`config.mk`:
```
export PLATFORM = asap7
export DESIGN_NAME = seq_muldivmod
export DESIGN_NICKNAME = d
export VERILOG_FILES = /design/src/rtl/muldiv_pkg.sv /design/src/rtl/muldiv_core.sv /design/src/rtl/seq_muldivmod.sv
export SDC_FILE = /design/constraint.sdc
export NUM_CORES = 1
export LEC_CHECK = 0
export ABC_CLOCK_PERIOD_IN_PS = 1540
export CAP_MARGIN = 20
export CORE_ASPECT_RATIO = 1.2
export CORE_MARGIN = 1.5
export CORE_UTILIZATION = 56
export CORNER = WC
export CTS_CLUSTER_SIZE = 12
export DETAILED_ROUTE_END_ITERATION = 8
export DONT_BUFFER_PORTS = 1
export PLACE_DENSITY = 0.74
export SETUP_SLACK_MARGIN = 2.0
export SYNTH_ARGS = -nofsm -noshare
export SYNTH_HDL_FRONTEND = slang
export SYNTH_SLANG_ARGS = --single-unit
```
`constraint.sdc`:
```
# times in ps, capacitances in fF
create_clock -name clk -period 1540 [get_ports clk]
set_input_delay 308 -clock clk [delete_from_list [all_inputs] [get_ports clk]]
set_output_delay 308 -clock clk [all_outputs]
set_load 0.5 [all_outputs]
```
`src/rtl/muldiv_pkg.sv`:
```
// Shared types and helpers for the iterative multiply/divide/modulo unit.
// Latency: n/a (types and a combinational helper only).
// Backpressure: n/a.
package muldiv_pkg;

  // Widest operand the magnitude helper handles.
  localparam int MAXW = 64;

  typedef enum logic [1:0] {
    OP_MUL  = 2'd0,
    OP_DIV  = 2'd1,
    OP_MOD  = 2'd2,
    OP_MULH = 2'd3
  } op_e;

  typedef enum logic [1:0] {
    IDLE = 2'd0,
    CALC = 2'd1,
    FIX  = 2'd2,
    DONE = 2'd3
  } state_e;

  // Magnitude of a zero-extended operand whose sign bit sits at index msb.
  // The caller keeps the low bits, so |-2^(msb)| comes back as 2^(msb).
  function automatic logic [MAXW-1:0] mag_fn(input logic [MAXW-1:0] x,
                                             input logic [5:0]      msb,
                                             input logic            sgn);
    logic [MAXW-1:0] r;
    r = x;
    if (sgn && x[msb]) begin
      r = -x;
    end
    return r;
  endfunction

endpackage

```
`src/rtl/muldiv_core.sv`:
```
// Unsigned radix-2 datapath: shift-add multiply or restoring shift-subtract divide.
// Latency: WIDTH steps after start; done is high during the last step.
// Backpressure: none; steps every cycle while busy, start reloads unconditionally.
module muldiv_core #(
  parameter int WIDTH = 8
) (
  input  logic             clk,
  input  logic             rst_n,
  input  logic             start,
  input  logic             div_mode,
  input  logic [WIDTH-1:0] op_x,     // multiplicand / dividend (magnitude)
  input  logic [WIDTH-1:0] op_y,     // multiplier / divisor (magnitude)
  output logic             done,
  output logic [WIDTH-1:0] hi_dat,   // product high half / remainder
  output logic [WIDTH-1:0] lo_dat    // product low half / quotient
);

  localparam int CW = $clog2(WIDTH);

  logic             busy_q, busy_d;
  logic             div_q, div_d;
  logic [CW-1:0]    cnt_q, cnt_d;
  logic [WIDTH-1:0] acc_q, acc_d;
  logic [WIDTH-1:0] sh_q, sh_d;
  logic [WIDTH-1:0] b_q, b_d;

  logic [WIDTH:0]   mul_sum;
  logic [WIDTH:0]   div_shift;
  logic             div_ge;
  logic [WIDTH-1:0] div_diff;

  // One iteration step: load on start, otherwise advance while busy.
  always_comb begin
    busy_d = busy_q;
    div_d  = div_q;
    cnt_d  = cnt_q;
    acc_d  = acc_q;
    sh_d   = sh_q;
    b_d    = b_q;

    mul_sum   = {1'b0, acc_q} + (sh_q[0] ? {1'b0, b_q} : '0);
    div_shift = {acc_q, sh_q[WIDTH-1]};
    div_ge    = (div_shift >= {1'b0, b_q});
    // When div_ge holds the true difference is below b_q, so WIDTH bits suffice.
    div_diff  = div_shift[WIDTH-1:0] - b_q;

    if (start) begin
      busy_d = 1'b1;
      div_d  = div_mode;
      cnt_d  = CW'(WIDTH - 1);
      acc_d  = '0;
      sh_d   = div_mode ? op_x : op_y;
      b_d    = div_mode ? op_y : op_x;
    end else if (busy_q) begin
      if (div_q) begin
        // A zero divisor always subtracts: quotient all ones, remainder = dividend.
        acc_d = div_ge ? div_diff : div_shift[WIDTH-1:0];
        sh_d  = {sh_q[WIDTH-2:0], div_ge};
      end else begin
        acc_d = mul_sum[WIDTH:1];
        sh_d  = {mul_sum[0], sh_q[WIDTH-1:1]};
      end
      if (cnt_q == '0) begin
        busy_d = 1'b0;
      end else begin
        cnt_d = cnt_q - 1'b1;
      end
    end
  end

  // Datapath registers.
  always_ff @(posedge clk or negedge rst_n) begin
    if (!rst_n) begin
      busy_q <= 1'b0;
      div_q  <= 1'b0;
      cnt_q  <= '0;
      acc_q  <= '0;
      sh_q   <= '0;
      b_q    <= '0;
    end else begin
      busy_q <= busy_d;
      div_q  <= div_d;
      cnt_q  <= cnt_d;
      acc_q  <= acc_d;
      sh_q   <= sh_d;
      b_q    <= b_d;
    end
  end

  assign done   = busy_q && (cnt_q == '0);
  assign hi_dat = acc_q;
  assign lo_dat = sh_q;

endmodule

```
`src/rtl/seq_muldivmod.sv`:
```
// Iterative signed/unsigned MUL, MULH, DIV, MOD with valid/ready on both sides.
// Latency: out_valid rises WIDTH+1 edges after the accept edge, operand independent.
// Backpressure: result held in DONE until out_ready; in_ready only in IDLE.
module seq_muldivmod
  import muldiv_pkg::*;
#(
  parameter int WIDTH = 8
) (
  input  logic             clk,
  input  logic             rst_n,
  input  logic             in_valid,
  output logic             in_ready,
  input  logic [1:0]       op,
  input  logic             is_signed,
  input  logic [WIDTH-1:0] a,
  input  logic [WIDTH-1:0] b,
  output logic             out_valid,
  input  logic             out_ready,
  output logic [WIDTH-1:0] res,
  output logic             div_by_zero
);

  state_e           state_q;
  op_e              op_q;
  logic [WIDTH-1:0] a_q;
  logic             neg_q;
  logic             a_neg_q;
  logic             bz_q;
  logic [WIDTH-1:0] res_q;
  logic             dbz_q;
  logic             out_valid_q;

  op_e              op_in;
  logic             in_div;
  logic             a_neg, b_neg;
  logic [WIDTH-1:0] a_mag, b_mag;
  logic             accept;

  logic             core_done;
  logic [WIDTH-1:0] core_hi, core_lo;

  logic [2*WIDTH-1:0] prod, prod_fix;
  logic [WIDTH-1:0]   quo_fix, rem_fix;
  logic [WIDTH-1:0]   res_d;
  logic               dbz_d;

  // Sign pre-processing on the incoming request.
  always_comb begin
    op_in  = op_e'(op);
    in_div = (op_in == OP_DIV) || (op_in == OP_MOD);
    a_neg  = is_signed & a[WIDTH-1];
    b_neg  = is_signed & b[WIDTH-1];
    a_mag  = WIDTH'(mag_fn(MAXW'(a), 6'(WIDTH - 1), is_signed));
    b_mag  = WIDTH'(mag_fn(MAXW'(b), 6'(WIDTH - 1), is_signed));
    accept = in_valid && (state_q == IDLE);
  end

  assign in_ready = (state_q == IDLE);

  muldiv_core #(
    .WIDTH (WIDTH)
  ) muldiv_core_u (
    .clk      (clk),
    .rst_n    (rst_n),
    .start    (accept),
    .div_mode (in_div),
    .op_x     (in_div ? a_mag : a_mag),
    .op_y     (b_mag),
    .done     (core_done),
    .hi_dat   (core_hi),
    .lo_dat   (core_lo)
  );

  // Sign correction and result selection; divide-by-zero overrides the magnitudes.
  always_comb begin
    prod     = {core_hi, core_lo};
    prod_fix = neg_q ? -prod : prod;
    quo_fix  = neg_q ? -core_lo : core_lo;
    rem_fix  = a_neg_q ? -core_hi : core_hi;
    dbz_d    = bz_q && ((op_q == OP_DIV) || (op_q == OP_MOD));
    res_d    = '0;
    case (op_q)
      OP_MUL:  res_d = prod_fix[WIDTH-1:0];
      OP_MULH: res_d = prod_fix[2*WIDTH-1:WIDTH];
      OP_DIV:  res_d = bz_q ? '1 : quo_fix;
      OP_MOD:  res_d = bz_q ? a_q : rem_fix;
      default: res_d = '0;
    endcase
  end

  // Control FSM with registered request fields and outputs.
  always_ff @(posedge clk or negedge rst_n) begin
    if (!rst_n) begin
      state_q     <= IDLE;
      op_q        <= OP_MUL;
      a_q         <= '0;
      neg_q       <= 1'b0;
      a_neg_q     <= 1'b0;
      bz_q        <= 1'b0;
      res_q       <= '0;
      dbz_q       <= 1'b0;
      out_valid_q <= 1'b0;
    end else begin
      case (state_q)
        IDLE: begin
          if (in_valid) begin
            state_q <= CALC;
            op_q    <= op_in;
            a_q     <= a;
            neg_q   <= a_neg ^ b_neg;
            a_neg_q <= a_neg;
            bz_q    <= (b == '0);
          end
        end
        CALC: begin
          if (core_done) begin
            state_q <= FIX;
          end
        end
        FIX: begin
          res_q       <= res_d;
          dbz_q       <= dbz_d;
          out_valid_q <= 1'b1;
          state_q     <= DONE;
        end
        DONE: begin
          if (out_ready) begin
            out_valid_q <= 1'b0;
            state_q     <= IDLE;
          end
        end
        default: state_q <= IDLE;
      endcase
    end
  end

  assign out_valid   = out_valid_q;
  assign res         = res_q;
  assign div_by_zero = dbz_q;

endmodule

```
==> summary.txt, run 1 <==
drt drc: 0
Gate Count Post-Synth: 547
top-count cell post-synth: AO21x1
leakage power: 672 nW
Clock Path Buffers: 2
worst clock skew: 7.75 ps
DP Cell Count: 654
clock sinks: 54
Skew-Pair Late Insertion Delay: 90 ps
height of the chip: 15.3 um
IO buf count: 0
Num CTS Buffers: 5
Syn Area/Cell: 0.129 um2
Via-to-Cell Ratio: 7.57
CTS tree: done
post_cts resized: 0
RSZ-0062 raised after global routing: no
WL/cell: 2.17 um
GRT Total Usage: 8.59%
Horiz. Die Dim: 13.3 um
Reg2Reg Setup Slack: 933 ps
Crit. End Element: flip-flop
clk slew on worst S/H paths: 51 ps
Pwr per Cell Area: 3940 mW/mm2
min cycle time layout: 607 ps
initial core utilization: 57.1%
DRT Pass-1 Iters: 4
GR Overflow Total: 0
startpoint types: flip-flop
nets: 597
Max FO, Critical Path: 13
Setup Crit Path Kind: flip-flop to flip-flop
core area: 124 um2
count of pins over their slew limit: 0
Hold Slack: 81.4 ps
capture point of the worst reg-to-reg path: muldiv_core_u.hi_dat[1]
asr flop ratio synth: 100%
synth warn: 1
Synth cell types: 45
Yosys top cell by area: DFFASRHQNx1
Setup crit end: muldiv_core_u.hi_dat[1]
most instantiated cells after synthesis: AO21x1, DFFASRHQNx1, INVx1, NOR2x1, XNOR2x2
synthesized flop and latch total: 54
Inserted Diodes: 0
wl on M2: 503 um
Most used DFF post-synth: DFFASRHQNx1
M3 Track Usage GR: 18.9%
filler instances: 704
Reg area: 20.5 um2
H-tree depth: 2
total number of vias: 5010
gpl congestion: 0.567
Routed Antenna Nets: 0
Setup Total Neg Slack: 0 ps
fmax: 1.65 GHz
max_cap viols: 0
mapped cell area: 70.8 um2
WL final: 1.44 mm
Initial DRC Count: 141
Critical path origin: muldiv_core_u.hi_dat[1]
worst r2r src: muldiv_core_u.hi_dat[1]
busiest grt layer: M3
GR Util M2: 18.3%
status: finished clean
Post-DP HPWL: 1.11 mm
Multi-input gate area: 44.3 um2
Slew HR: 17.4%
M4 Use GR: 2.28%
FP Rows: 45
final hold vios: 0
sequential area share after synthesis: 28.9%
DIE AREA: 203 um2
M4 Wirelength: 142 um
Worst Reg-to-Reg Cells: 8
post-synth top area share: 28.9%
Final Non-Filler Cells: 662
synth top area cells: DFFASRHQNx1, AO21x1, XNOR2x2, XOR2x2, NOR2x1
Hold Buf Count CTS: 0
Setup Viol. Count Final: 0
WP data required: 1631 ps
routed wl M3: 758 um
worst endpoint data arrival time: 698 ps
vias in the first global route: 4615
Peak supply drop: 1.31 mV
largest net degree at the start of global routing: 55
first-pass GRT wire length: 2.28 mm
clk root buf: BUFx4
Syn-to-layout area delta: 3.70%
fraction of layout cells with a size suffix above 1: 29.4%
Worst Max-Slew Pin Slew: 264 ps
Setup Buffers After CTS: 0
Tightest Hold Check Type: flip-flop to flip-flop
crit share post-route: 39.4%
I/O pin cnt: 34
Final Power: 289 uW
[sequential cells by signal, summed over array words and instances (netlist names), 2 cells and up]
name	count
muldiv_core_u.lo_dat	8
state_q	2
op_q	2
res	8
muldiv_core_u.cnt_q	3
muldiv_core_u.hi_dat	8
a_q	8
muldiv_core_u.b_q	8
[routing by layer]
metal / vias up / part of all wire [%]
M3: 326 / 53
M4: 36 / 9.9
M2: 2761 / 35
M6: 0 / 0
M1: 1887 / -
M7: - / 0
M5: 0 / 2.4
[logic make-up (layout without fill, tap and decap cells)]
family          count (synthesis)  in the layout  share of synthesized area (%)
other cells                     1             54                         0.0618
fa+ha+maj                       8              8                           1.79
simple gates                  149            149                           19.0
xor+xnor                       54             54                           12.2
buf+inv                        94             66                           8.50
compound gates                187            187                           29.5
flops                          54             54                           28.9
[critical path, cell delays in order, from the launching register on]
cell         delay (ps)
DFFASRHQNx1         169
INVx1                89
FAx1                 86
XNOR2x2              79
OR3x1                47
AND4x1               31
AO21x1               34
AND2x2               30
OR3x1                45
[through the flow]
stage | area, um2 | setup slack (ps) | util [%]
floorplan | 73.1 | 902 | -
detailed placement | 72.4 | 881 | 58.4
global placement | 72.4 | 883 | 58.4
global route | 73.5 | 920 | 59.2
CTS | 73.5 | 938 | 59.2
finish | 73.5 | 933 | 59.2
[cells in the final DEF (no fill, tap or decap), types with 2 or more instances in the layout]
cell type / instances
OR4x1: 7
FAx1: 3
OR2x4: 2
AO211x2: 2
NOR3x1: 2
MAJx2: 5
OA22x2: 4
AO221x1: 8
DFFASRHQNx1: 54
AOI21x1: 7
BUFx2: 5
AO222x2: 2
AOI22x1: 2
OR3x1: 26
NOR2x1: 37
AO22x1: 13
OAI22x1: 2
AO31x2: 3
AND2x2: 17
BUFx4: 5
XNOR2x2: 29
AND3x1: 18
AO21x1: 72
OAI21x1: 10
AO32x1: 5
INVx1: 53
NAND2x1: 23
OA21x2: 28
OR2x2: 9
OA211x2: 26
TIEHIx1: 54
XOR2x2: 24
AND4x1: 5
[power breakdown]
part,internal (mW),total (mW),switching [mW]
clock network,0.00568,0.0173,0.0116
logic,0.107,0.188,0.0805
registers,0.0551,0.0835,0.0283
[how the worst min path moves through the flow]
stage,start,to,slack (ps),cells past startpoint
CTS,div_by_zero,div_by_zero,83,1
detailed placement,div_by_zero,div_by_zero,84,1
global route,div_by_zero,div_by_zero,87,1
finish,div_by_zero,div_by_zero,81,1
global placement,div_by_zero,div_by_zero,82,1
floorplan,div_by_zero,div_by_zero,79,1
[layout make-up]
cell class	count	share of cell area, %
tie	54	3.22
multi-input combinational	398	60.3
clock inverter	3	0.695
clock buffer	5	0.695
inverter	53	3.16
timing repair buffer	5	0.496
sequential	54	27.9
tap	90	3.57
No activity file was read; power rests on OpenSTA's default activity.
==> inputs of run 2 (changes only) <==
--- a/config.mk
+++ b/config.mk
@@ -5,7 +5,8 @@
 export SDC_FILE = /design/constraint.sdc
 export NUM_CORES = 1
 export LEC_CHECK = 0
-export ABC_CLOCK_PERIOD_IN_PS = 1540
+export ABC_AREA = 1
+export ABC_CLOCK_PERIOD_IN_PS = 580
 export CAP_MARGIN = 20
 export CORE_ASPECT_RATIO = 1.2
 export CORE_MARGIN = 1.5
==> constraint.sdc (replaced) <==
# times in ps, capacitances in fF
create_clock -name clk -period 580 [get_ports clk]
set_input_delay 116 -clock clk [delete_from_list [all_inputs] [get_ports clk]]
set_output_delay 116 -clock clk [all_outputs]
set_load 0.5 [all_outputs]
==> run 2 against run 1 <==
Against the previous run:
- critical path depth rose by 1
- cell count rose by 12%
- maximum frequency rose by 15%
- register-to-register slack got worse by 880 ps
- sequential share of layout area fell by 2.0 points
- global-route usage rose by 0.60 points
- clock skew fell by 0.13 ps
- die area rose by 4.0%
- worst hold slack got worse by 61 ps
- non-clock buffer count rose by 12
- combinational power rose to 3.2 times the previous value
- count of clock-buffer cells in the layout did not move
- critical path type unchanged
- highest routed layer unchanged
==> summary.txt, run 2 <==
status: finished clean
post-synthesis adder-cell area fraction: 0.999%
WL final: 1.56 mm
CTS tree: done
H-tree depth: 2
crit share post-route: 90.7%
initial core utilization: 57.2%
mapped cell area: 74.4 um2
Syn Area/Cell: 0.124 um2
Skew-Pair Late Insertion Delay: 90 ps
GR Overflow Total: 0
post-synthesis compound-gate area fraction: 30.0%
fraction of layout cells with a size suffix above 1: 20.6%
Via-to-Cell Ratio: 7.13
Inserted Diodes: 0
Synth cell types: 44
Pwr per Cell Area: 10700 mW/mm2
RSZ-0062 raised after global routing: no
gpl congestion: 0.595
simple-gate portion of the synthesized area: 23.1%
core area: 130 um2
startpoint types: flip-flop
fmax: 1.90 GHz
max_cap viols: 0
asr flop ratio synth: 100%
min cycle time layout: 526 ps
Yosys top cell by area: DFFASRHQNx1
Worst path max stage delay: 148 ps
Max FO, Critical Path: 8
worst clock skew: 7.61 ps
xor and xnor area share after synthesis: 9.95%
Routed Antenna Nets: 0
clock sinks: 54
Setup Crit Path Kind: flip-flop to flip-flop
Syn-to-layout area delta: 6.17%
WP data required: 639 ps
commonest non-fill, non-tap cell in the layout: NOR2x1
sequential area share after synthesis: 27.5%
most instantiated cells after synthesis: NOR2x1, AO21x1, INVx1, DFFASRHQNx1, AOI21x1
vias in the first global route: 4994
WL/cell: 2.10 um
Multi-input gate area: 47.7 um2
filler instances: 714
Setup Total Neg Slack: 0 ps
synth top area cells: DFFASRHQNx1, NOR2x1, AO21x1, AOI21x1, OAI21x1
count of pins over their slew limit: 0
nets: 672
Num CTS Buffers: 5
DRT Pass-1 Iters: 4
Critical-path top delay cell: DFFASRHQNx1
Crit. End Element: flip-flop
Initial DRC Count: 132
I/O pin cnt: 34
largest family of logic cells by synthesized area: compound AO/OA/AOI/OAI gates
total number of vias: 5271
GRT Total Usage: 9.19%
synthesized flop and latch total: 54
Clock Path Buffers: 2
clk slew on worst S/H paths: 53 ps
post-synth top area share: 27.5%
DIE AREA: 211 um2
top-count cell post-synth: NOR2x1
largest net degree at the start of global routing: 55
most frequent cells in the layout: NOR2x1, INVx1, AO21x1
height of the chip: 15.6 um
leakage power: 711 nW
FP Rows: 46
Most used DFF post-synth: DFFASRHQNx1
Worst Max-Slew Pin Slew: 225 ps
Horiz. Die Dim: 13.5 um
Setup Buffers After CTS: 0
Gate Count Post-Synth: 599
clk root buf: BUFx4
Setup Viol. Count Final: 0
Post-DP HPWL: 1.26 mm
Final Core Density: 60.7%
synth warn: 1
drt drc: 0
worst endpoint data arrival time: 586 ps
Peak supply drop: 4.48 mV
Slew HR: 29.6%
most used cell along the critical path: NOR2x1
crit path cell chain: INVx1 -> NOR2x1 -> MAJx2 -> AOI21x1 -> NOR2x1 -> NOR2x2 -> AND3x1 -> NOR2x1 -> OAI21x1
first-pass GRT wire length: 2.53 mm
final hold vios: 0
Reg area: 20.5 um2
Tightest Hold Check Type: input port to flip-flop
IO buf count: 0
==> run 2: changes by cell type in the layout (fill, tap and decap cells not counted), moves of 12 or more <==
cell,previous run,this run
OR3x1,26,9
OA21x2,28,9
OAI21x1,10,45
NAND2x1,23,45
INVx1,53,67
NOR2x1,37,68
AOI21x1,7,50
XNOR2x2,29,13
OA211x2,26,3
AND2x2,17,29
==> run 2: report_power, final <==
group	total (mW)	switching, mW	internal (mW)
sequential	0.200	0.0526	0.147
clock	0.0484	0.0327	0.0157
combinational	0.596	0.330	0.266
==> run 2: area by class of cell <==
cell class	instances	share of cell area, %
repair buffers	17	1.79
well taps	92	3.40
inverters	76	4.47
clock buffers	5	0.646
tie cells	54	2.99
clock inverters	3	0.443
multi-input cells	438	60.4
flip-flops and latches	54	25.9
==> run 2: timing repair <==
action,4_1_cts,5_1_grt
hold buffers,1,0
endpoints found under the hold margin,54,0
setup endpoints to repair,0,0
==> run 2: cell families (layout without fill, tap and decap cells) <==
logic type,after synthesis,after routing
other,1,54
AOI/OAI and AO/OA,202,202
and+or+nand+nor,186,186
adders and majority gates,4,4
DFF,54,54
xor gates and xnor gates,46,46
buffers and inverters,106,101
==> run 2: worst max-delay path: cells and delay by family, from the launching register on <==
kind | cells | cell delay [ps]
and+or+nand+nor | 5 | 179
DFF | 1 | 148
AOI/OAI and AO/OA | 2 | 57
buffers and inverters | 1 | 54
adders and majority gates | 1 | 53
==> run 2: path summary, 6_finish.rpt <==
kind	startpoint	endpoint	slack, ps	cells after the start
worst max-delay path	muldiv_core_u.b_q[3]	muldiv_core_u.hi_dat[2]	54	9
worst max register to register	muldiv_core_u.b_q[3]	muldiv_core_u.hi_dat[2]	54	9
min in group asynchronous	rst_n	res[3]	23	1
worst min register to register	res[0]	res[0]	86	1
worst min-delay path	a[3]	a_q[3]	20	1
max in group asynchronous	rst_n	muldiv_core_u.b_q[4]	500	1
==> run 2: per-stage QoR <==
step                hold slack, ps  total power [mW]  area, um2  setup WS, ps  instances
finish                        20.4             0.844       79.0          53.7        739
detailed placement            86.2             0.793       78.0          63.2        730
CTS                           20.0             0.843       79.0          57.3        739
global route                  14.6             0.880       79.0          37.2        739
global placement              84.7             0.785       78.0          68.2        730
floorplan                     80.3             0.737       76.7          96.7        652
==> run 2: metal layers <==
metal / vias to the layer above / track usage (%) / routed length, um / part of all wire (%)
M1: 2000 / - / - / -
M2: 2917 / 19.5 / 526 / 34
M3: 319 / 20.5 / 841 / 54
M4: 35 / 2.46 / 152 / 9.8
M5: 0 / 1.71 / 34 / 2.2
M6: 0 / 0 / 0 / 0
M7: - / 0 / 0 / 0
